==> config.mk <==
export PLATFORM = asap7
export DESIGN_NAME = dsm_tx_sched
export DESIGN_NICKNAME = d
export VERILOG_FILES = /design/src/rtl/dsm_tx_sched.sv
export SDC_FILE = /design/constraint.sdc
export NUM_CORES = 1
export LEC_CHECK = 0
export ABC_AREA = 1
export BUFFER_PORTS_ARGS = -buffer_cell BUFx4_ASAP7_75t_R
export CAP_MARGIN = 20
export CORE_MARGIN = 2
export CORE_UTILIZATION = 40
export CORNER = WC
export CTS_CLUSTER_DIAMETER = 8
export DETAILED_ROUTE_END_ITERATION = 8
export PLACE_DENSITY = 0.56
export SLEW_MARGIN = 5
export SYNTH_ARGS = -nofsm -noshare
export SYNTH_HDL_FRONTEND = slang
export SYNTH_SLANG_ARGS = --single-unit
==> constraint.sdc <==
# times in ps, capacitances in fF
create_clock -name clock -period 635 [get_ports clock]
set_input_delay 127 -clock clock [delete_from_list [all_inputs] [get_ports clock]]
set_output_delay 127 -clock clock [all_outputs]
set_load 1 [all_outputs]
==> src/rtl/dsm_tx_sched.sv <==
// Transmit sample scheduler: buffers upstream samples in a FIFO.
// It releases one sample per RATIO clocks and drives the fs/4 LO.
module dsm_tx_sched #(
  parameter int DW        = 20,
  parameter int RATIO     = 50,
  parameter int DEPTH     = 4,
  parameter int PRIME_LVL = 2
) (
  input  logic                       clock,
  input  logic                       reset,
  input  logic                       enable,
  input  logic                       flush,
  input  logic [DW-1:0]              in_data,
  input  logic                       in_valid,
  output logic                       in_ready,
  output logic [DW-1:0]              v_out,
  output logic                       sample_stb,
  output logic [1:0]                 LO,
  output logic                       running,
  output logic                       underflow,
  output logic [7:0]                 under_cnt,
  output logic [$clog2(DEPTH):0]     level
);

  localparam int AW = $clog2(DEPTH);
  localparam int LW = AW + 1;
  localparam int PW = $clog2(RATIO);
  localparam logic [PW-1:0] PH_LAST = PW'(RATIO - 1);
  localparam logic [LW-1:0] FULL    = LW'(DEPTH);
  localparam logic [LW-1:0] PRIME_N = LW'(PRIME_LVL);

  typedef enum logic [1:0] {
    S_IDLE,
    S_PRIME,
    S_RUN
  } state_t;

  state_t          state_q, state_d;
  logic [LW-1:0]   count_q, count_d;
  logic [AW-1:0]   wptr_q, wptr_d;
  logic [AW-1:0]   rptr_q, rptr_d;
  logic [PW-1:0]   phase_q, phase_d;
  logic [1:0]      lo_cnt_q, lo_cnt_d;
  logic [1:0]      lo_q, lo_d;
  logic [DW-1:0]   vout_q, vout_d;
  logic            stb_q, stb_d;
  logic            uf_q, uf_d;
  logic [7:0]      ucnt_q, ucnt_d;
  logic [DW-1:0]   mem_q [DEPTH];

  logic ph_wrap, enter, leave, keep;
  logic do_flush, push, pop;

  assign in_ready   = (count_q != FULL);
  assign running    = (state_q == S_RUN);
  assign level      = count_q;
  assign v_out      = vout_q;
  assign sample_stb = stb_q;
  assign LO         = lo_q;
  assign underflow  = uf_q;
  assign under_cnt  = ucnt_q;

  always_comb begin
    state_d  = state_q;
    count_d  = count_q;
    wptr_d   = wptr_q;
    rptr_d   = rptr_q;
    phase_d  = phase_q;
    lo_cnt_d = lo_cnt_q;
    lo_d     = 2'b00;
    vout_d   = vout_q;
    stb_d    = 1'b0;
    uf_d     = uf_q;
    ucnt_d   = ucnt_q;

    ph_wrap  = (phase_q == PH_LAST);
    enter    = (state_q == S_PRIME) && enable
             && (count_q >= PRIME_N);
    leave    = (state_q == S_RUN) && ph_wrap && !enable;
    keep     = enter
             || ((state_q == S_RUN) && ph_wrap && enable);
    do_flush = flush && (state_q == S_IDLE);
    push     = in_valid && in_ready && !do_flush;
    pop      = keep && (count_q != '0);

    unique case (state_q)
      S_IDLE:  if (enable) state_d = S_PRIME;
      S_PRIME: begin
        if (!enable)    state_d = S_IDLE;
        else if (enter) state_d = S_RUN;
      end
      S_RUN:   if (leave) state_d = S_IDLE;
      default: state_d = S_IDLE;
    endcase

    if (do_flush) begin
      count_d = '0;
      wptr_d  = '0;
      rptr_d  = '0;
      uf_d    = 1'b0;
    end else begin
      count_d = count_q + LW'(push) - LW'(pop);
      if (push) wptr_d = wptr_q + 1'b1;
      if (pop)  rptr_d = rptr_q + 1'b1;
    end

    if (enter || leave) begin
      phase_d  = '0;
      lo_cnt_d = '0;
    end else if (state_q == S_RUN) begin
      phase_d  = ph_wrap ? '0 : phase_q + 1'b1;
      lo_cnt_d = lo_cnt_q + 1'b1;
    end

    if (state_d == S_RUN) begin
      unique case (lo_cnt_d)
        2'd0:    lo_d = 2'b01;
        2'd2:    lo_d = 2'b10;
        default: lo_d = 2'b00;
      endcase
    end

    // An empty FIFO at a frame load mutes the output and is logged.
    if (keep) begin
      stb_d = 1'b1;
      if (pop) begin
        vout_d = mem_q[rptr_q];
      end else begin
        vout_d = '0;
        uf_d   = 1'b1;
        if (ucnt_q != 8'hff) ucnt_d = ucnt_q + 8'd1;
      end
    end else if (leave) begin
      vout_d = '0;
    end
  end

  always_ff @(posedge clock) begin
    if (push) mem_q[wptr_q] <= in_data;
  end

  always_ff @(posedge clock or negedge reset) begin
    if (!reset) begin
      state_q  <= S_IDLE;
      count_q  <= '0;
      wptr_q   <= '0;
      rptr_q   <= '0;
      phase_q  <= '0;
      lo_cnt_q <= '0;
      lo_q     <= 2'b00;
      vout_q   <= '0;
      stb_q    <= 1'b0;
      uf_q     <= 1'b0;
      ucnt_q   <= '0;
    end else begin
      state_q  <= state_d;
      count_q  <= count_d;
      wptr_q   <= wptr_d;
      rptr_q   <= rptr_d;
      phase_q  <= phase_d;
      lo_cnt_q <= lo_cnt_d;
      lo_q     <= lo_d;
      vout_q   <= vout_d;
      stb_q    <= stb_d;
      uf_q     <= uf_d;
      ucnt_q   <= ucnt_d;
    end
  end

endmodule

### Yosys cells after proc, flatten, opt, wreduce, memory -nomap -nowiden

Memories as Yosys holds them, arrays and structs flattened.
Index checks and enable logic that the tools add are counted.

* memory bits (writable): 80
* bits of input ports: 25
* memories kept: 1
* register bits after elaboration: 49
* logic and storage cells: 75

Memories
* mem_q: depth 4, bits a word 20, read ports 1, clocked after Yosys merged registers in 0, wr ports 1, RTL line 49 `logic [DW-1:0] mem_q [DEPTH];`

* eq/ne operators: 7
* multiplexer cells: 26
* bitwise operators: 1
* order comparisons: 1
* add/subtract/negate cells: 7
* reductions and logical operators: 21

Operators by type and width (number)
* two-way mux 20 bit: 3
* two-way mux 2 bit: 11
* two-way mux 6 bit: 3
* logical AND 1 bit: 9
* adder 8 x 1 -> 8 bit, second input constant: 1
* inequality test 8 bit, second input constant: 1
* nonzero test 2 bit: 4
* adder 2 x 1 -> 2 bit, second input constant: 3
* adder 6 x 1 -> 6 bit, second input constant: 1
* equality test 2 bit, second input constant: 3
* equality test 6 bit, second input constant: 1
* two-way mux 1 bit: 6
* one-hot mux 2 bit (3 select lines): 1
* logical NOT 2 bit: 2
* one-hot mux 2 bit (2 select lines): 1
* adder 3 x 1 -> 3 bit: 1
* >= comparator 3 x 2 -> 1 bit, second input constant: 1
* two-way mux 3 bit: 1
* inequality test 3 bit, second input constant: 1
* AND reduction 3 bit: 1
* nonzero test 3 bit: 1
* subtractor 3 x 1 -> 3 bit: 1
* equality test 2 x 1 -> 1 bit, second input constant: 1
* logical NOT 1 bit: 2
* 2 further kinds: 3

### Longest topological paths before layout

Gate-level depths: netlist of the first run.

* word-level depth: 8
* gate-level depth with buffers: 11
* depth with buffers taken out: 10

### Least setup slack after synthesis of the first run

Ideal clock, no wire load.

* kind: input-to-reg
* from: input port enable
* to: register count_q[2], in the netlist level[2]
* arrival time: 457.3 ps
* buffers on the path: 1
* required time: 599.4 ps
* setup slack: 142.1 ps
* stages: 8
* setup time: 35.6 ps
* cells stage by stage: BUFx5 -> NAND3x2 -> OAI21x1 -> NAND3x1 -> NOR2x1 -> FAx1 -> XOR2x2 -> NOR2x1

* word-level cells in the longest chain between the ends: 6
* elaborated cells between the ends (all ways): 7
* classes of those cells: add/sub (1); mux (1); reduce/logical (5)

RTL lines
* from (decl): RTL line 11 `input logic enable,`
* logical AND 1 bit: RTL line 77 `enter = (state_q == S_PRIME) && enable`
* logical AND 1 bit: RTL line 78 `&& (count_q >= PRIME_N);`
* logical OR 1 bit *: RTL line 81 `|| ((state_q == S_RUN) && ph_wrap && enable);`
* logical AND 1 bit *: RTL line 84 `pop = keep && (count_q != '0);`
* subtractor 3 x 1 -> 3 bit *: RTL line 102 `count_d = count_q + LW'(push) - LW'(pop);`
* two-way mux 3 bit *: RTL line 96 `if (do_flush) begin`
* named net count_d[2]: RTL line 39 `logic [LW-1:0] count_q, count_d;`
* to (signal assigned): RTL line 157 `count_q <= count_d;`
* to (decl): RTL line 39

The timed path passes the listed nets; every way through them passes the cells marked *.
A chain may end at the register's enable or synchronous reset.

### Worst setup path in the final report of the first run

* from: register state_q[1]
* to: register ucnt_q[0], in the netlist under_cnt[0]

* word-level cells in the longest chain between the ends: 7
* elaborated cells between the ends (all ways): 10
* classes of those cells: eq/ne (2); bitwise (1); reduce/logical (7)

RTL lines
* from (decl): RTL line 38 `state_t state_q, state_d;`
* from (signal assigned): RTL line 156 `state_q <= state_d;`
* equality test 2 x 1 -> 1 bit / equality test 2 bit (equally long branches): RTL line 77, 81
* logical AND 1 bit, on equally long branches: RTL line 77, 81
* logical AND 1 bit, on equally long branches: RTL line 78, 81
* logical OR 1 bit *: RTL line 81
* logical AND 1 bit: RTL line 84
* inverter 1 bit (no source line)
* AND reduction 3 bit (no source line) *
* to (signal assigned): RTL line 166 `ucnt_q <= ucnt_d;`
* to (decl): RTL line 48 `logic [7:0] ucnt_q, ucnt_d;`

Mark *: on every way between the ends. The rest lies on a longest branch, timed or not.

==> flow_summary.json, run 1 <==
{
  "outcome": "complete, no violations",
  "hold_viol_final": 0,
  "grt_pass1_vias": 5097,
  "numCtsBuffers": 17,
  "reg2reg_from": "state_q[1]",
  "grt.overflow.total": 0,
  "cts.repair.resized": 0,
  "clock_sinks": 129,
  "m3_usage_pct": 11.3,
  "gp_congestion": 0.553,
  "synth_area_leaders": "DFFHQNx1 27%, DFFASRHQNx1 22%, AO21x1 17%",
  "cts_htree_levels": 4,
  "critPathArrivalTime_ps": 621,
  "initial_core_util_pct": 41.3,
  "min_period_ps": 530,
  "required_ps": 726,
  "tightest_slew_ps": 270,
  "grt.busiest_layer": "M2",
  "die-width_um": 18.7,
  "ios": 62,
  "via_count": 5471,
  "cts_max_path_buffers": 2,
  "rsz0062_at_grt": "no",
  "drive_gt1_share_pct": 22.5,
  "fin_nets": 736,
  "n_fill_cell": 1068,
  "reg2reg_depth": 7,
  "drtIter0Drc": 53,
  "report.final.slew_viol_count": 0,
  "critical_path_class": "flip-flop to flip-flop",
  "post-route-period-util_pct": 83.4,
  "hold_buffers": 0,
  "cp_max_fo": 13,
  "dp.cells": 797,
  "first_pass_iters": 4,
  "avgViaCountPerCell": 6.60,
  "post-cts-setup-buffers": 0,
  "syn_area_um2": 86.1,
  "die_y_um": 18.7,
  "cellPowerDensity_mw_per_mm2": 9440,
  "setup_violations": 0,
  "path_clk_slew_ps": 22,
  "final_area_um2": 101,
  "post-route-util_pct": 48.4,
  "ir_drop_v": 0.00219,
  "grtUsagem4_pct": 2.12,
  "skew_ps": 10.9,
  "hpwl_um": 1110,
  "antennaDiodeCount": 0,
  "synth_most_common_cell": "AO21x1",
  "dieArea_um2": 349,
  "power_uw": 952,
  "ys_async_sr_fraction_pct": 38.0,
  "core_area_um2": 209,
  "fmax_ghz": 1.89,
  "grt.m2_usage_pct": 13.5,
  "placed_area_um2": 95.0,
  "synthTopCellsByCount": "167 x AO21x1, 94 x NOR2x1, 80 x DFFHQNx1, 50 x INVx1, 49 x DFFASRHQNx1",
  "yosysTopAreaCellShare_pct": 27.1,
  "wl_per_cell_um": 1.98,
  "fin_cells": 829,
  "clk_latency_ps": 125,
  "synth_warnings": 1,
  "rr_endpoint": "under_cnt[0]",
  "yosysUniqueCellTypes": 33,
  "avgSynthCellArea_um2": 0.141,
  "r2r_slack_ps": 105,
  "ys.flop_type": "DFFHQNx1",
  "cts_tree": "built",
  "wl_um": 1640,
  "drtAntennaViolNets": 0,
  "portBuffers": 61,
  "grt_first_pass_wirelength_um": 2600,
  "grt_max_degree": 50,
  "rows": 53,
  "yosys.area.top_type": "DFFHQNx1",
  "cts_root_buffer": "BUFx4",
  "endpoint_kind": "flip-flop",
  "ys_seq_area_share_pct": 48.7,
  "cp-start-kind": "flip-flop",
  "min_path_type": "primary input to async pin",
  "area_growth_pct": 17.2,
  "grt_usage_pct": 5.84,
  "maxCapViolations": 0,
  "synth_seq_cells": 129,
  "p_leak_nw": 1150,
  "post-route-drc-count": 0,
  "syn_inst": 611,
  "tns_ps": 0,
  "slew_headroom_pct": 15.5
}
## placed cells by master, fill, tap and decap left out
cell / instances
DFFASRHQNx1: 49
OR2x2: 1
AND3x1: 5
NAND2x1: 11
BUFx2: 7
XOR2x2: 11
BUFx5: 1
AND3x4: 3
TIEHIx1: 49
NAND2x2: 6
INVx3: 7
NOR2x2: 2
NAND3x2: 1
OA21x2: 2
AO31x2: 1
BUFx24: 3
INVx1: 49
AND4x1: 2
DFFHQNx1: 80
AOI21x1: 5
BUFx4: 62
AO21x1: 167
INVx2: 5
OAI21x1: 13
INVx5: 3
OR3x1: 9
AND3x2: 2
NOR2x1: 94
BUFx10: 18
XNOR2x2: 2
NAND3x1: 5
AND2x2: 26
OAI22x1: 21
FAx1: 1
## how the worst max path moves through the flow
stage / to / start / slack [ps]
floorplan: level[2] / enable / 142
global placement: under_cnt[0] / state_q[1] / 113
detailed placement: under_cnt[0] / state_q[1] / 104
CTS: under_cnt[0] / state_q[1] / 102
global route: under_cnt[0] / state_q[1] / 86
finish: under_cnt[0] / state_q[1] / 105
## power by group
part	total [mW]	internal, mW	switching, mW
combinational	0.349	0.191	0.157
sequential	0.384	0.323	0.0609
clock	0.219	0.141	0.0787
total	0.952	0.654	0.296
## layout make-up
type,instances,area (um^2),share of cell area [%]
inverters,55,2.51,2.49
clock inverters,9,0.744,0.737
well taps,106,3.09,3.06
flip-flops and latches,129,41.9,41.5
multi-input cells,390,38.5,38.2
clock buffers,23,5.16,5.12
repair buffers,68,6.78,6.72
tie cells,49,2.14,2.12
## registers in the layout, indices dropped and copies added, names as in the netlist
name	cells
rptr_q	2
LO	2
state_q	2
under_cnt	8
underflow	1
wptr_q	2
phase_q	6
sample_stb	1
lo_cnt_q	2
v_out	20
level	3
mem_q	80
## critical path, cell delays in order (launching register included)
cell,delay [ps]
DFFASRHQNx1,137
NOR2x2,56
INVx3,26
OAI21x1,44
NAND2x2,25
NOR2x1,31
OAI21x1,100
XOR2x2,79
## routing by layer
layer	vias to the layer above	routed length, um
M3	239	769
M1	2158	-
M2	3025	705
M7	-	0
M5	0	39
M4	49	126
M6	0	0
## through the flow
| stage | hold WS, ps | worst slack, ps |
|---|---|---|
| detailed placement | 83.3 | 104 |
| global placement | 83.2 | 113 |
| finish | 29.9 | 105 |
| CTS | 39.4 | 102 |
| floorplan | 79.5 | 142 |
| global route | 31.9 | 86.2 |
## kinds of logic (layout without fill, tap and decap cells)
group	after synthesis	after routing	synth area share [%]
adders and majority gates	1	1	0.237
DFF	129	129	48.7
other	1	49	0.0508
buffers and inverters	91	155	6.49
AOI/OAI and AO/OA	209	209	23.5
and+or+nand+nor	167	167	18.6
xor gates and xnor gates	13	13	2.42
Note: power is estimated with default switching activity, not from simulation.
==> run 2: changes to the inputs <==
Clock period 635 ps to 500 ps, I/O delays scaled along.
==> run 2 against run 1 <==
- combinational power increased by 34%
- power is 26% higher
- clock power grew 13%
- fmax up 9.0%
- core utilization grew 0.87 points
- sequential cell count unchanged
- final cell count is 2.9% higher
- clock skew decreased by 2.2 ps
- critical path depth up 3
- worst hold slack lost 20 ps
- critical path type unchanged
==> flow_summary.json, run 2 (synthesis gave the netlist of run 1 again) <==
{
  "wl_m4_um": 135,
  "n_fill_cell": 1091,
  "grt_first_pass_wirelength_um": 2710,
  "first_pass_iters": 2,
  "min_period_ps": 486,
  "post-route-drc-count": 0,
  "post-cts-setup-buffers": 0,
  "path_clk_slew_ps": 22,
  "hold_viol_final": 0,
  "skew_ps": 8.72,
  "critPathArrivalTime_ps": 575,
  "outcome": "complete, no violations",
  "dieArea_um2": 349,
  "area_growth_pct": 19.3,
  "setup_violations": 0,
  "grt_usage_pct": 6.02,
  "rsz0062_at_grt": "no",
  "placed_area_um2": 97.2,
  "m3_length_um": 797,
  "cts_max_path_buffers": 2,
  "post-route-period-util_pct": 97.2,
  "critical_path_class": "flip-flop to flip-flop",
  "clock_sinks": 129,
  "tightest_slew_ps": 235,
  "cts_htree_levels": 4,
  "avgViaCountPerCell": 6.56,
  "required_ps": 589,
  "wl_per_cell_um": 1.97,
  "final_area_um2": 103,
  "mostFrequentLayoutCell": "AO21x1",
  "ios": 62,
  "clk_latency_ps": 123,
  "antennaDiodeCount": 0,
  "drtIter0Drc": 112,
  "wl_um": 1680,
  "grt_max_degree": 50,
  "largest_reg_flops": 80,
  "drt-m2-wl_um": 712,
  "maxCapViolations": 0,
  "initial_core_util_pct": 41.3,
  "min_path_type": "primary input to async pin",
  "r2r_slack_ps": 14,
  "fin_nets": 760,
  "final_cell_mix": "167 x AO21x1, 94 x NOR2x1, 80 x DFFHQNx1",
  "hold_buffers": 0,
  "die-width_um": 18.7,
  "core_area_um2": 209,
  "route.top_layer_used": "M5",
  "cts_root_buffer": "BUFx4",
  "fmax_ghz": 2.06,
  "tns_ps": 0,
  "regMostFlops": "mem_q",
  "post-route-util_pct": 49.2,
  "rows": 53,
  "gp_congestion": 0.569,
  "endpoint_kind": "flip-flop",
  "via_count": 5594,
  "setup_slack_ps": 13.9,
  "drtAntennaViolNets": 0,
  "grt_pass1_vias": 5279,
  "report.final.slew_viol_count": 0,
  "drive_gt1_share_pct": 25.0,
  "hpwl_um": 1170,
  "cts_tree": "built",
  "cts.repair.resized": 0,
  "p_leak_nw": 1210,
  "slew_headroom_pct": 26.5,
  "die_y_um": 18.7,
  "grt.overflow.total": 0,
  "cp_max_fo": 3,
  "portBuffers": 61,
  "numCtsBuffers": 17,
  "cellPowerDensity_mw_per_mm2": 11700,
  "dp_slack_ps": 12.1,
  "cp-start-kind": "flip-flop",
  "ir_drop_v": 0.00292
}
## run 2: metrics by stage
step / total power, mW / hold WS (ps) / cells
after global routing: 1.25 / 5.86 / 853
after detailed placement: 0.956 / 83.3 / 818
after CTS: 1.20 / 14.9 / 850
after global placement: 0.950 / 82.7 / 818
final: 1.20 / 9.74 / 853
after floorplan: 0.865 / 71.8 / 659
## run 2: path summary, 6_finish.rpt
check,depth (start not counted),startpoint,end
setup / recovery,10,phase_q[1],level[2]
hold / removal,1,reset,under_cnt[3]
setup reg to reg,10,phase_q[1],level[2]
hold reg to reg,1,v_out[11],v_out[11]
max in group asynchronous,1,reset,phase_q[2]
min in group clock,2,in_data[5],mem_q[0][5]
## run 2: power by group
part           leakage, nW  internal, mW  switching (mW)  total, mW
clock                  102         0.147           0.101      0.248
combinational          762         0.258           0.208      0.467
sequential             345         0.410          0.0749      0.485
total                 1210         0.814           0.384       1.20
## run 2: final cells by class
cell class	instances	area (um^2)	share of cell area (%)
clock buffer	22	4.27	4.16
clock inverter	10	0.904	0.880
inverter	55	2.51	2.44
multi-input combinational	390	38.5	37.5
sequential	129	41.9	40.8
tap	106	3.09	3.01
tie	49	2.14	2.09
timing repair buffer	92	9.33	9.09
## run 2: layer usage
| metal | up-vias | global-route usage (%) |
|---|---|---|
| M1 | 2206 | - |
| M2 | 3090 | 13.9 |
| M3 | 251 | 11.8 |
| M4 | 47 | 2.37 |
| M5 | 0 | 1.36 |
| M6 | 0 | 0 |
| M7 | - | 0 |
## run 2: critical path, stage by stage, from the launching register on
cell and delay, ps:
DFFASRHQNx1 105, INVx1 40, NOR2x1 28, NAND3x1 38
OAI21x1 42, NAND2x2 31, OAI21x1 24, AO21x1 42
FAx1 37, XOR2x2 51, NOR2x1 15
